**config.mk**
```make
export PLATFORM = asap7
export DESIGN_NAME = slot_sequencer_ctrl_flat
export DESIGN_NICKNAME = d
export VERILOG_FILES = /design/src/rtl/slot_sequencer_ctrl_if.sv /design/src/rtl/slot_sequencer_ctrl.sv /design/src/flat_wrapper.sv
export SDC_FILE = /design/constraint.sdc
export NUM_CORES = 1
export LEC_CHECK = 0
export BUFFER_PORTS_ARGS = -buffer_cell BUFx3_ASAP7_75t_R
export CAP_MARGIN = 20
export CORE_AREA = 1 1 8.9 9.1
export CORNER = TC
export DETAILED_ROUTE_END_ITERATION = 7
export DIE_AREA = 0 0 9.9 10.1
export PLACE_DENSITY = 0.81
export SLEW_MARGIN = 10
export SYNTH_ARGS = -nofsm -noshare
export SYNTH_HDL_FRONTEND = slang
export SYNTH_SLANG_ARGS = --single-unit
export TNS_END_PERCENT = 30
```
**constraint.sdc**
```tcl
# times in ps, capacitances in fF
create_clock -name clockpulse -period 520 [get_ports clockpulse]
set_clock_uncertainty 15 [all_clocks]
set_input_delay 26 -clock clockpulse [delete_from_list [all_inputs] [get_ports clockpulse]]
set_output_delay 26 -clock clockpulse [all_outputs]
set_load 3 [all_outputs]
```
**src/rtl/slot_sequencer_ctrl_if.sv**
```systemverilog
// Control/status bundle between the lab-board switches and the slot sequencer.
// The master side drives the switch inputs and watches the display path; the
// sequencer itself connects through the slave side.
interface slot_sequencer_ctrl_if #(
  parameter int NSLOT   = 8,
  parameter int CW      = 3,
  parameter int DWELL_W = 4
);
  logic               start;
  logic               stop;
  logic               step;
  logic               mode;
  logic [NSLOT-1:0]   slot_mask;
  logic [DWELL_W-1:0] dwell;
  logic [CW-1:0]      counter_out;
  logic [NSLOT-1:0]   decoder_out;
  logic               busy;
  logic               wrap;

  modport master (
    output start, stop, step, mode, slot_mask, dwell,
    input  counter_out, decoder_out, busy, wrap
  );

  modport slave (
    input  start, stop, step, mode, slot_mask, dwell,
    output counter_out, decoder_out, busy, wrap
  );
endinterface

```
**src/rtl/slot_sequencer_ctrl.sv**
```systemverilog
// Time-slot scheduler for the counter/one-hot decoder display path.
// Walks the enabled slots of slot_mask in ascending order with wrap-around,
// holding each slot for dwell+1 cycles (RUN) or until a step pulse (STEP).
// Every output is registered, so a decision taken on one edge shows up in the
// following cycle. CW must equal log2(NSLOT): the slot arithmetic relies on
// the natural CW-bit rollover to implement the modulo-NSLOT wrap.
module slot_sequencer_ctrl #(
  parameter int NSLOT   = 8,
  parameter int CW      = 3,
  parameter int DWELL_W = 4
) (
  input  logic                 clockpulse,
  input  logic                 clear,
  slot_sequencer_ctrl_if.slave bus
);

  typedef enum logic [1:0] {
    S_IDLE = 2'd0,
    S_RUN  = 2'd1,
    S_STEP = 2'd2
  } state_e;

  state_e             state_q, state_d;
  logic [CW-1:0]      counter_q, counter_d;
  logic [DWELL_W-1:0] dwell_cnt_q, dwell_cnt_d;
  logic [NSLOT-1:0]   decoder_q, decoder_d;
  logic               busy_q, busy_d;
  logic               wrap_q, wrap_d;

  // Mask scan results
  logic               mask_any;
  logic [CW-1:0]      first_slot;
  logic [CW-1:0]      next_slot;
  logic [CW-1:0]      scan_idx;
  logic               scan_found;
  logic               advance;

  assign mask_any = |bus.slot_mask;

  // Find the lowest enabled slot (used on start) and the next enabled slot
  // after the current one, scanning upward and ending on the current slot.
  always_comb begin
    // NOTE: every combinational output gets a default before any branch;
    // a path that leaves a variable unassigned would infer a latch.
    first_slot = '0;
    next_slot  = counter_q;
    scan_idx   = '0;
    scan_found = 1'b0;
    for (int i = NSLOT - 1; i >= 0; i--) begin
      if (bus.slot_mask[i]) begin
        first_slot = CW'(i);
      end
    end
    for (int i = 1; i <= NSLOT; i++) begin
      scan_idx = counter_q + CW'(i);
      if (!scan_found && bus.slot_mask[scan_idx]) begin
        next_slot  = scan_idx;
        scan_found = 1'b1;
      end
    end
  end

  // Advance request: dwell expiry in RUN, a step pulse in STEP.
  always_comb begin
    advance = 1'b0;
    case (state_q)
      S_RUN:   advance = (dwell_cnt_q == bus.dwell);
      S_STEP:  advance = bus.step;
      default: advance = 1'b0;
    endcase
  end

  // Next-state and next-output decode; stop outranks start, step and dwell.
  always_comb begin
    state_d     = state_q;
    counter_d   = counter_q;
    dwell_cnt_d = dwell_cnt_q;
    wrap_d      = 1'b0;

    if (bus.stop) begin
      state_d     = S_IDLE;
      counter_d   = '0;
      dwell_cnt_d = '0;
    end else begin
      case (state_q)
        S_IDLE: begin
          // A start with no enabled slot is simply ignored.
          if (bus.start && mask_any) begin
            state_d     = bus.mode ? S_STEP : S_RUN;
            counter_d   = first_slot;
            dwell_cnt_d = '0;
          end
        end

        S_RUN, S_STEP: begin
          if (advance) begin
            dwell_cnt_d = '0;
            if (!mask_any) begin
              // Every slot disabled: fall back to IDLE without a wrap pulse.
              state_d   = S_IDLE;
              counter_d = '0;
            end else begin
              counter_d = next_slot;
              wrap_d    = (next_slot <= counter_q);
            end
          end else if (state_q == S_RUN) begin
            dwell_cnt_d = dwell_cnt_q + DWELL_W'(1);
          end
        end

        default: begin
          state_d     = S_IDLE;
          counter_d   = '0;
          dwell_cnt_d = '0;
        end
      endcase
    end

    // Registered display outputs derive from the next state so that the
    // decoder always tracks the counter in the same cycle.
    busy_d    = (state_d != S_IDLE);
    decoder_d = busy_d ? (NSLOT'(1) << counter_d) : '0;
  end

  // State and output registers with synchronous clear.
  always_ff @(posedge clockpulse) begin
    // NOTE: sequential state uses non-blocking assignments so every register
    // samples the pre-edge values regardless of statement order.
    if (clear) begin
      state_q     <= S_IDLE;
      counter_q   <= '0;
      dwell_cnt_q <= '0;
      decoder_q   <= '0;
      busy_q      <= 1'b0;
      wrap_q      <= 1'b0;
    end else begin
      state_q     <= state_d;
      counter_q   <= counter_d;
      dwell_cnt_q <= dwell_cnt_d;
      decoder_q   <= decoder_d;
      busy_q      <= busy_d;
      wrap_q      <= wrap_d;
    end
  end

  assign bus.counter_out = counter_q;
  assign bus.decoder_out = decoder_q;
  assign bus.busy        = busy_q;
  assign bus.wrap        = wrap_q;

endmodule

```
**src/flat_wrapper.sv**
```systemverilog
// flat-port wrapper written by rule: the top's interface ports become plain ports
module slot_sequencer_ctrl_flat 
#(
  parameter int NSLOT   = 8,
  parameter int CW      = 3,
  parameter int DWELL_W = 4
)
  (clockpulse, clear, bus_start, bus_stop, bus_step, bus_mode, bus_slot_mask, bus_dwell, bus_counter_out, bus_decoder_out, bus_busy, bus_wrap);
  slot_sequencer_ctrl_if #(.NSLOT(NSLOT), .CW(CW), .DWELL_W(DWELL_W)) bus_i ();
  input  logic clockpulse;
  input  logic clear;
  input wire logic [$bits(bus_i.start)-1:0] bus_start;
  input wire logic [$bits(bus_i.stop)-1:0] bus_stop;
  input wire logic [$bits(bus_i.step)-1:0] bus_step;
  input wire logic [$bits(bus_i.mode)-1:0] bus_mode;
  input wire logic [$bits(bus_i.slot_mask)-1:0] bus_slot_mask;
  input wire logic [$bits(bus_i.dwell)-1:0] bus_dwell;
  output wire logic [$bits(bus_i.counter_out)-1:0] bus_counter_out;
  output wire logic [$bits(bus_i.decoder_out)-1:0] bus_decoder_out;
  output wire logic [$bits(bus_i.busy)-1:0] bus_busy;
  output wire logic [$bits(bus_i.wrap)-1:0] bus_wrap;
  assign bus_i.start = bus_start;
  assign bus_i.stop = bus_stop;
  assign bus_i.step = bus_step;
  assign bus_i.mode = bus_mode;
  assign bus_i.slot_mask = bus_slot_mask;
  assign bus_i.dwell = bus_dwell;
  assign bus_counter_out = bus_i.counter_out;
  assign bus_decoder_out = bus_i.decoder_out;
  assign bus_busy = bus_i.busy;
  assign bus_wrap = bus_i.wrap;
  slot_sequencer_ctrl #(.NSLOT(NSLOT), .CW(CW), .DWELL_W(DWELL_W)) u_core (.clockpulse(clockpulse), .clear(clear), .bus(bus_i));
endmodule
```
==> out/results.tsv, run 1 <==
metric	value	unit
arrival	496	ps
synth_xor_area_share	5.90	%
rsz0062_at_grt	no	
dp_hpwl	493	µm
crit_fanout	31	
synth_adder_area_share	0	%
antenna_left	0	
fin_setup_tns	0	ps
synth_comb_area_leader	simple AND/OR/NAND/NOR gates	
syn-cell-area	29.9	µm²
vias_per_cell	7.18	
cp-end-kind	register	
htreeDepth	1	
dr.pass1.iters	4	
grt_pass1_wl	962	µm
synthDistinctLibCells	40	
layout_min_cycle_time	476	ps
drt_iter0_markers	54	
rr_worst_depth	10	
multi_input_area	21.8	µm²
setup_ws	43.6	ps
status	completed	
grt_pass1_vias	2222	
holdBufCountCts	5	
clkTransAtPathRegs	33	ps
cts_setup_buffers	0	
grt_max_degree	32	
insertedDiodeCount	0	
dieWidth	9.90	µm
synth_most_common_cell	INVx1	
required	539	ps
io_buffers	30	
fill_cells	357	
drcViolationCount	0	
nNetsFinal	308	
yosys.area_share.simple	34.0	%
postRouteWirelength	603	µm
yosys_warnings	1	
cts_root_buf	BUFx2	
grt_use_total	7.28	%
grt-ovfl-total	0	
core-area	61.3	µm²
cts_tree	done	
synth-seq-cells	19	
syn2layout_area_growth	14.2	%
regArea	5.54	µm²
ir_drop	1590	µV
drv_slew	0	
cts.repair.resized	0	
gp_congestion	0.555	
num_vias	2491	
synth_top_area_cell	DFFHQNx1	
worstHoldPathType	primary input to register	
drv_cap	0	
clock-sinks	19	
die_h	10.1	µm
numCtsBuffers	3	
post_drt_wl_per_cell	1.74	µm
netlist.area_leader.share	18.5	%
hold_depth	4	
critPathLaunchType	register	
die_area	100	µm²
preCtsSetupSlack	48.9	ps
tightest_slew	91.0	ps
ys.flop_type	DFFHQNx1	
syn_nets	275	
finalHoldViolCount	0	
row_count	29	
stdcell_area	34.2	µm²
clock_path_buffers	2	
top_level_ports	31	
timing.setup.critical_path_class	register to register	
fmax	2100	MHz
syn_area_per_cell	0.116	µm²
setup_viol	0	
post-route-period-util	91.6	%
seq_area_frac_synth	18.5	%
syn-instance-count	257	
total_power	125	µW
p_per_area	3650	nW/µm²
async_flop_share	0	%
relSlewSlack	71.6	%
placed_cell_area	33.4	µm²
power_leakage	29.7	nW
drive_gt1_share	41.2	%
insertion_delay	46	ps
synth_compound_area_share	33.0	%
synthTopCellsByCount	INVx1 (30), NAND2x1 (23), AND2x2 (19), DFFHQNx1 (19), OA211x2 (18)	
synth_area_leaders	DFFHQNx1 (19%), OA211x2 (7.0%), NAND2x1 (6.7%)	
initial_core_util	48.8	%
[final timing paths]
path / from / slack, ps / endpoint
max: u_core.bus.counter_out[1]$_SDFF_PP0_ / 44 / u_core.bus.decoder_out[6]$_SDFF_PP0_
max reg2reg: u_core.bus.counter_out[1]$_SDFF_PP0_ / 44 / u_core.bus.decoder_out[6]$_SDFF_PP0_
min reg2reg: u_core.dwell_cnt_q[3]$_SDFFE_PP0P_ / 56 / u_core.dwell_cnt_q[3]$_SDFFE_PP0P_
min: bus_stop / 11 / u_core.bus.decoder_out[3]$_SDFF_PP0_
[cell usage in the layout (no fill, tap or decap), types with 8 or more instances in the layout]
master    count
AND2x2       19
AND3x1       10
AND4x1        8
AO21x1       11
BUFx2         8
BUFx3        33
DFFHQNx1     19
INVx1        30
NAND2x1      23
NOR2x1        8
OA211x2      18
OA21x2        9
OR3x1        17
[power breakdown]
| group | switching (mW) | total (mW) | leakage [nW] | internal, mW |
|---|---|---|---|---|
| Sequential | 0.000624 | 0.0447 | 4.18 | 0.0441 |
| Combinational | 0.0278 | 0.0526 | 25.0 | 0.0247 |
| Clock | 0.0135 | 0.0275 | 0.512 | 0.0140 |
| Total | 0.0420 | 0.125 | 29.7 | 0.0828 |
[flip-flops by register name, summed over array words and instances, names as in the netlist]
name and flops:
u_core.dwell_cnt_q 4, u_core.state_q 2, u_core.bus.counter_out 3, u_core.bus.decoder_out 8
u_core.bus.wrap 1, u_core.bus.busy 1
[routing by layer]
| metal | global-route usage (%) | part of all wire, % | wire length [µm] | vias up |
|---|---|---|---|---|
| M1 | - | - | - | 1001 |
| M6 | 0 | 0 | 0 | 0 |
| M7 | 0 | 0 | 0 | - |
| M2 | 16.1 | 36 | 220 | 1306 |
| M3 | 15.7 | 49 | 297 | 167 |
| M4 | 1.87 | 11 | 66 | 17 |
| M5 | 1.38 | 3.0 | 18 | 0 |
[cells by family after synthesis]
kind of cell / count (synthesis)
AO/OA/AOI/OAI: 78
AND/OR/NAND/NOR: 107
buffers and inverters: 42
flip-flops: 19
XOR/XNOR: 11
[area by class of cell]
class | instances | area share, %
tap | 58 | 4.95
clock buffer | 4 | 1.24
inverter | 32 | 4.22
sequential | 19 | 16.2
timing repair buffer | 38 | 9.51
multi-input combinational | 196 | 63.9
[stage by stage]
step / util (%) / hold slack, ps / instances
after global routing: 55.7 / 9.71 / 347
after CTS: 55.7 / 9.87 / 347
after floorplan: - / 18.6 / 257
final: 55.7 / 10.7 / 347
after global placement: 54.5 / 37.6 / 338
after detailed placement: 54.5 / 35.7 / 338
[worst max-delay path, cell delays in order, from the launching register on]
cell	delay, ps
DFFHQNx1	53
BUFx3	45
NAND2x1	46
XNOR2x2	44
OR3x1	26
AND4x2	49
AND4x2	49
NOR2x1	17
AOI211x1	38
AND3x1	36
AND4x2	35
Power figures use the tool's default switching activity.
==> run 2: changes to the inputs <==
--- a/config.mk
+++ b/config.mk
@@ -7,11 +7,11 @@
 export LEC_CHECK = 0
 export BUFFER_PORTS_ARGS = -buffer_cell BUFx3_ASAP7_75t_R
 export CAP_MARGIN = 20
-export CORE_AREA = 1 1 8.9 9.1
+export CORE_AREA = 1 1 8.7 8.9
 export CORNER = TC
 export DETAILED_ROUTE_END_ITERATION = 7
-export DIE_AREA = 0 0 9.9 10.1
-export PLACE_DENSITY = 0.81
+export DIE_AREA = 0 0 9.7 9.9
+export PLACE_DENSITY = 0.86
 export SLEW_MARGIN = 10
 export SYNTH_ARGS = -nofsm -noshare
 export SYNTH_HDL_FRONTEND = slang
==> constraint.sdc (replaced) <==
# times in ps, capacitances in fF
create_clock -name clockpulse -period 420 [get_ports clockpulse]
set_clock_uncertainty 15 [all_clocks]
set_input_delay 21 -clock clockpulse [delete_from_list [all_inputs] [get_ports clockpulse]]
set_output_delay 21 -clock clockpulse [all_outputs]
set_load 3 [all_outputs]
==> run 2 against run 1 <==
The flow now finishes with violations (negative setup slack). Routed wire length is 4.8% higher. Clock power up 26%. Power up 33%. Sequential power grew 23%. Final cell count rose by 10%. Sequential share of layout area is 1.6 points lower. Flip-flop and latch count unchanged. Largest cell class unchanged. Highest routed layer unchanged.
==> out/results.tsv, run 2 (same netlist as run 1, synthesis figures left out) <==
metric	value	unit	change
status	finished with violations		
violations	negative setup slack		
clock-sinks	19		unchanged
insertedDiodeCount	0		unchanged
p_seq_share	33.2	%	-2.6 points
path_delay_family	compound AO/OA/AOI/OAI gates		
insertion_delay	47	ps	about the same
p_comb_share	46.0	%	+3.9 points
cts_root_buf	BUFx2		
fill_cells	300		-16%
row_count	28		-3.4%
antenna_left	0		unchanged
cp_num_buf_inv	2		+1
worstHoldPathType	primary input to register		
critPathMaxStageDelay	58	ps	+4 ps
vias_per_cell	6.95		-3.3%
layout_min_cycle_time	435	ps	-41.2 ps
pwr-share-clk	20.8	%	-1.2 points
top_level_ports	31		unchanged
setup_ws	-15.2	ps	-58.8 ps
rsz0062_at_grt	yes		
grt_pass1_vias	2431		+9.4%
cp_cell_sequence	BUFx10 > BUFx4f > OA211x2 > OR3x1 > AND2x2 > AO221x1 > OA211x2 > AOI211x1 > AND3x1 > AND4x2		
wl_m3	316	µm	+6.4%
finalNonFillerCells	383		+10%
arrival	456	ps	-40 ps
dr.pass1.iters	4		unchanged
hold_depth	4		unchanged
p_switching	54.7	µW	+30%
power.internal	111	µW	+34%
required	440	ps	-99 ps
dieWidth	9.70	µm	-2.0%
drv_slew	0		unchanged
finalHoldViolCount	0		unchanged
reg2reg_setup_slack	-15	ps	-59 ps
htreeDepth	1		unchanged
nNetsFinal	346		+12%
largest_reg_flops	8		unchanged
grt-ovfl-total	0		unchanged
dp_cells	373		+10%
crit_fanout	27		-13%
final_cell_mix	BUFx3 (64), INVx1 (30), NAND2x1 (23)		
num_vias	2660		+6.8%
drv_cap	0		unchanged
fmax	2300	MHz	+9.5%
swShare	32.9	%	-0.68 points
grt_max_degree	28		-13%
relSlewSlack	78.7	%	+7.1 points
io_buffers	30		unchanged
die_h	9.90	µm	-2.0%
ir_drop	1610	µV	+1.0%
power_leakage	36.9	nW	+24%
postRouteWirelength	632	µm	+4.8%
timing.setup.critical_path_class	register to register		
cp-end-kind	register		
setup_viol	3		+3
drcViolationCount	0		unchanged
final_common_cell	BUFx3		
syn2layout_area_growth	26.7	%	
tightest_slew	68.1	ps	-22.8 ps
rr_worst_depth	10		unchanged
wl_m4	55	µm	-17%
fin_setup_tns	-27.4	ps	-27.4 ps
post-route-period-util	104	%	+12 points
grt_use_total	8.09	%	+0.82 points
drt_iter0_markers	58		+7.4%
dp_hpwl	513	µm	+4.0%
p_per_area	4380	nW/µm²	+20%
grt_pass1_wl	1050	µm	+9.5%
clock_path_buffers	2		unchanged
initial_core_util	51.6	%	+2.8 points
post_drt_wl_per_cell	1.65	µm	-5.0%
cp_num_cells	10		unchanged
die_area	96.0	µm²	-4.0%
cts_tree	done		
drive_gt1_share	48.3	%	+7.1 points
crit_top_cell	OA211x2		
core-area	58.0	µm²	-5.4%
cp_slowest_cell	DFFHQNx1		
critPathLaunchType	register		
drt-m2-wl	234	µm	+6.4%
clkTransAtPathRegs	34	ps	about the same
gp_congestion	0.582		+4.9%
numCtsBuffers	3		unchanged
==> run 2: worst paths after layout <==
check / start / endpoint
worst max-delay path: u_core.bus.counter_out[1]$_SDFF_PP0_ / u_core.bus.decoder_out[6]$_SDFF_PP0_
worst min-delay path: bus_stop / u_core.bus.decoder_out[3]$_SDFF_PP0_
worst max register to register: u_core.bus.counter_out[1]$_SDFF_PP0_ / u_core.bus.decoder_out[6]$_SDFF_PP0_
worst min register to register: u_core.dwell_cnt_q[3]$_SDFFE_PP0P_ / u_core.dwell_cnt_q[3]$_SDFFE_PP0P_
==> run 2: tightest hold or removal path, stage by stage <==
cell,delay (ps)
BUFx2,13
BUFx3,20
NOR3x1,13
AND3x1,17
==> run 2: layout make-up <==
type	count	area [µm²]	area share (%)
Sequential cell	19	5.54	14.6
Multi-Input combinational cell	196	21.8	57.6
Clock buffer	4	0.423	1.12
Timing Repair Buffer	76	7.01	18.5
Tap cell	56	1.63	4.31
Inverter	32	1.44	3.81
==> run 2: metrics by stage <==
step           worst slack, ps  hold WS (ps)  util, %  power, mW  area (µm²)
3_5_place_dp             -7.55          30.2     63.7      0.132        36.9
6_report                 -15.2          3.85     65.4      0.166        37.9
2_1_floorplan            -12.8          13.6        -      0.111        29.9
4_1_cts                  -7.88          4.40     65.2      0.165        37.8
3_3_place_gp             -3.19          31.6     63.7      0.131        36.9
5_1_grt                  -20.3          3.53     65.4      0.170        37.9
==> run 2: power groups by stage <==
stage	Clock, mW	Sequential [mW]	Combinational (mW)
6_report	0.0346	0.0552	0.0764
5_1_grt	0.0356	0.0553	0.0792
4_1_cts	0.0342	0.0552	0.0755
3_5_place_dp	0	0.0577	0.0745
3_3_place_gp	0	0.0576	0.0737
2_1_floorplan	0	0.0576	0.0535
==> run 2: metal layers <==
metal  global-route usage (%)  share of wire, %  up-vias
M2                       17.6                37     1387
M5                       2.46               4.0        0
M4                       1.53               8.7       27
M1                          -                 -     1077
M3                       17.4                50      169
M6                          0                 0        0
M7                          0                 0        -
==> run 2: what timing repair did <==
item	in CTS	in global routing
setup buffers	0	1
pin swaps	2	5
gates cloned	0	0
hold buffers	5	0
hold endpoints to repair	10	0
gates resized for setup	2	1
endpoints found under the setup margin	2	11
==> run 3: changes to the inputs <==
--- a/config.mk
+++ b/config.mk
@@ -5,13 +5,14 @@
 export SDC_FILE = /design/constraint.sdc
 export NUM_CORES = 1
 export LEC_CHECK = 0
+export ABC_AREA = 1
 export BUFFER_PORTS_ARGS = -buffer_cell BUFx3_ASAP7_75t_R
 export CAP_MARGIN = 20
-export CORE_AREA = 1 1 8.7 8.9
+export CORE_AREA = 1 1 8.9 9.1
 export CORNER = TC
 export DETAILED_ROUTE_END_ITERATION = 7
-export DIE_AREA = 0 0 9.7 9.9
-export PLACE_DENSITY = 0.86
+export DIE_AREA = 0 0 9.9 10.1
+export PLACE_DENSITY = 0.87
 export SLEW_MARGIN = 10
 export SYNTH_ARGS = -nofsm -noshare
 export SYNTH_HDL_FRONTEND = slang
==> run 3 against run 2 <==
The flow still finishes with violations (negative setup slack). Non-clock buffer count rose by 23. Count of clock-buffer cells in the layout did not move. Sequential power barely moved. Combinational power rose by 16%. Maximum frequency fell by 0.18%. Global-route usage rose by 0.41 points. Largest cell class unchanged.
==> out/results.tsv, run 3 <==
metric	value	unit	change
status	finished with violations		
violations	negative setup slack		
antenna_left	0		unchanged
required	439	ps	-2 ps
ys.flop_type	DFFHQNx1		
drv_cap	0		unchanged
async_flop_share	0	%	unchanged
vias_per_cell	5.88		-15%
utilization	69.7	%	+4.3 points
ir_drop	1400	µV	-13%
arrival	455	ps	about the same
seq_area_frac_synth	17.2	%	-1.3 points
clkTransAtPathRegs	36	ps	+2 ps
drt_iter0_markers	22		-62%
top_level_ports	31		unchanged
grt-ovfl-total	0		unchanged
drcViolationCount	0		unchanged
grt_use_total	8.50	%	+0.41 points
synth_adder_area_share	0	%	unchanged
fmax	2290	MHz	-0.18%
cp-end-kind	register		
grt_max_degree	12		-57%
postRouteWirelength	649	µm	+2.7%
holdWs	3.56	ps	-0.291 ps
synth_comb_area_leader	simple AND/OR/NAND/NOR gates		
syn-cell-area	32.2	µm²	+7.5%
grt_pass1_vias	2664		+9.6%
finalHoldViolCount	0		unchanged
synth_most_common_cell	INVx1		
setup_ws	-16.0	ps	-0.778 ps
syn_area_per_cell	0.107	µm²	-7.9%
post_drt_wl_per_cell	1.42	µm	-14%
die_area	100	µm²	+4.1%
crit_fanout	6		-78%
core-area	61.3	µm²	+5.8%
largest_reg_flops	8		unchanged
row_count	29		+3.6%
layout_min_cycle_time	436	ps	+0.778 ps
htreeDepth	1		unchanged
tightest_slew	66.6	ps	-1.51 ps
insertion_delay	47	ps	about the same
finalNonFillerCells	456		+19%
yosys_warnings	1		unchanged
yosys.area_share.simple	40.3	%	+6.2 points
clock-sinks	19		unchanged
dp_hpwl	565	µm	+10%
syn-instance-count	300		+17%
fill_cells	306		+2.0%
dp_cells	442		+18%
synth_area_leaders	DFFHQNx1 (17%), NOR2x1 (13%), OAI21x1 (9.8%)		
syn2layout_area_growth	32.8	%	
relSlewSlack	79.2	%	+0.47 points
hold_depth	4		unchanged
dr.pass1.iters	3		-1
final_cell_mix	BUFx3 (86), INVx1 (53), NOR2x1 (46)		
synth_top_area_cell	DFFHQNx1		
total_power	179	µW	+7.4%
synth-seq-cells	19		unchanged
final_common_cell	BUFx3		
drive_gt1_share	39.7	%	-8.6 points
netlist.area_leader.share	17.2	%	-1.3 points
synth_compound_area_share	25.6	%	-7.5 points
critPathLaunchType	register		
cts_tree	done		
io_buffers	30		unchanged
die_h	10.1	µm	+2.0%
rsz0062_at_grt	yes		
syn_nets	318		+16%
insertedDiodeCount	0		unchanged
synthTopCellsByCount	INVx1 (53), NOR2x1 (48), NAND2x1 (30)		
cp_cell_sequence	BUFx6f > XOR2x2 > OAI21x1 > AND2x4 > NOR2x2 > NOR2x2 > NAND2x2 > NOR2x2 > BUFx6f > NAND2x2 > BUFx6f > NOR2x2 > AOI21x1 > OAI21x1 > AOI21x1 > AOI21x1 > BUFx6f > NOR3x1		
synthDistinctLibCells	32		-20%
grt_pass1_wl	1120	µm	+6.4%
post-route-period-util	104	%	+0.19 points
cp_slowest_cell	DFFHQNx1		
cts_root_buf	BUFx2		
initial_core_util	52.5	%	+0.85 points
dieWidth	9.90	µm	+2.1%
clock_path_buffers	2		unchanged
p_per_area	4180	nW/µm²	-4.7%
nNetsFinal	417		+21%
numCtsBuffers	3		unchanged
preCtsSetupSlack	-20.3	ps	-12.8 ps
setup_viol	11		+8
drv_slew	0		unchanged
synth_xor_area_share	6.57	%	+0.68 points
rr_worst_depth	18		+8
timing.setup.critical_path_class	register to register		
power_leakage	43.0	nW	+17%
gp_congestion	0.510		-12%
critPathMaxStageDelay	64	ps	+6 ps
num_vias	2681		+0.79%
worstHoldPathType	primary input to register		
==> run 3: changes by cell type after synthesis, sizes merged, moves of 11 or more <==
| cell | previous run | this run |
|---|---|---|
| OAI21 | 7 | 27 |
| OR3 | 18 | 3 |
| NAND2 | 23 | 34 |
| NOR2 | 9 | 53 |
| AOI21 | 4 | 18 |
| INV | 32 | 57 |
| OA211 | 18 | 0 |
==> run 3: through the flow <==
step	setup TNS [ps]	instance area (µm²)
floorplan	-65.7	32.3
global placement	-71.5	41.3
detailed placement	-155	41.3
CTS	-142	42.6
global route	-327	42.7
finish	-138	42.7
==> run 3: what timing repair did <==
| action | in CTS | in global routing |
|---|---|---|
| setup buffers | 4 | 1 |
| gates resized for setup | 1 | 1 |
| pin swaps | 10 | 4 |
| hold endpoints to repair | 10 | 0 |
| hold buffers | 5 | 0 |
| setup endpoints to repair | 11 | 11 |
==> run 3: metal layers <==
metal | track usage (%) | wire (µm) | up-vias
M2 | 17.7 | 215 | 1396
M5 | 1.98 | 18 | 0
M7 | 0 | 0 | -
M4 | 1.62 | 62 | 18
M1 | - | - | 1140
M6 | 0 | 0 | 0
M3 | 19.4 | 352 | 127
==> run 3: final cells by class <==
type	count	area, µm²	share of cell area (%)
inverter	57	2.58	6.04
clock buffer	4	0.423	0.990
tap	58	1.69	3.96
multi-input combinational	219	23.4	54.8
timing repair buffer	99	9.05	21.2
sequential	19	5.54	13.0
==> run 3: worst paths after layout <==
kind | endpoint | slack, ps | startpoint
min | u_core.dwell_cnt_q[0]$_SDFFE_PP0P_ | 4 | clear
max reg2reg | u_core.bus.decoder_out[3]$_SDFF_PP0_ | -16 | u_core.bus.counter_out[0]$_SDFF_PP0_
min reg2reg | u_core.dwell_cnt_q[2]$_SDFFE_PP0P_ | 59 | u_core.dwell_cnt_q[2]$_SDFFE_PP0P_
max | u_core.bus.decoder_out[3]$_SDFF_PP0_ | -16 | u_core.bus.counter_out[0]$_SDFF_PP0_
==> run 3: kinds of logic after synthesis <==
logic type                count (synthesis)
and+or+nand+nor                         132
xor gates and xnor gates                 13
DFF                                      19
AOI/OAI and AO/OA                        74
buffers and inverters                    62
==> run 3: where the power goes <==
part	leakage [nW]	switching [mW]	total [mW]	internal (mW)
Clock	0.512	0.0177	0.0350	0.0173
Combinational	38.3	0.0458	0.0884	0.0426
Sequential	4.18	0.000671	0.0550	0.0544
Total	43.0	0.0642	0.179	0.114
==> run 3: critical path, delay by kind of cell, from the launching register on <==
family | cells | cell delay, ps
AOI/OAI and AO/OA | 5 | 76
xor gates and xnor gates | 1 | 49
buffers and inverters | 4 | 96
DFF | 1 | 64
and+or+nand+nor | 8 | 119
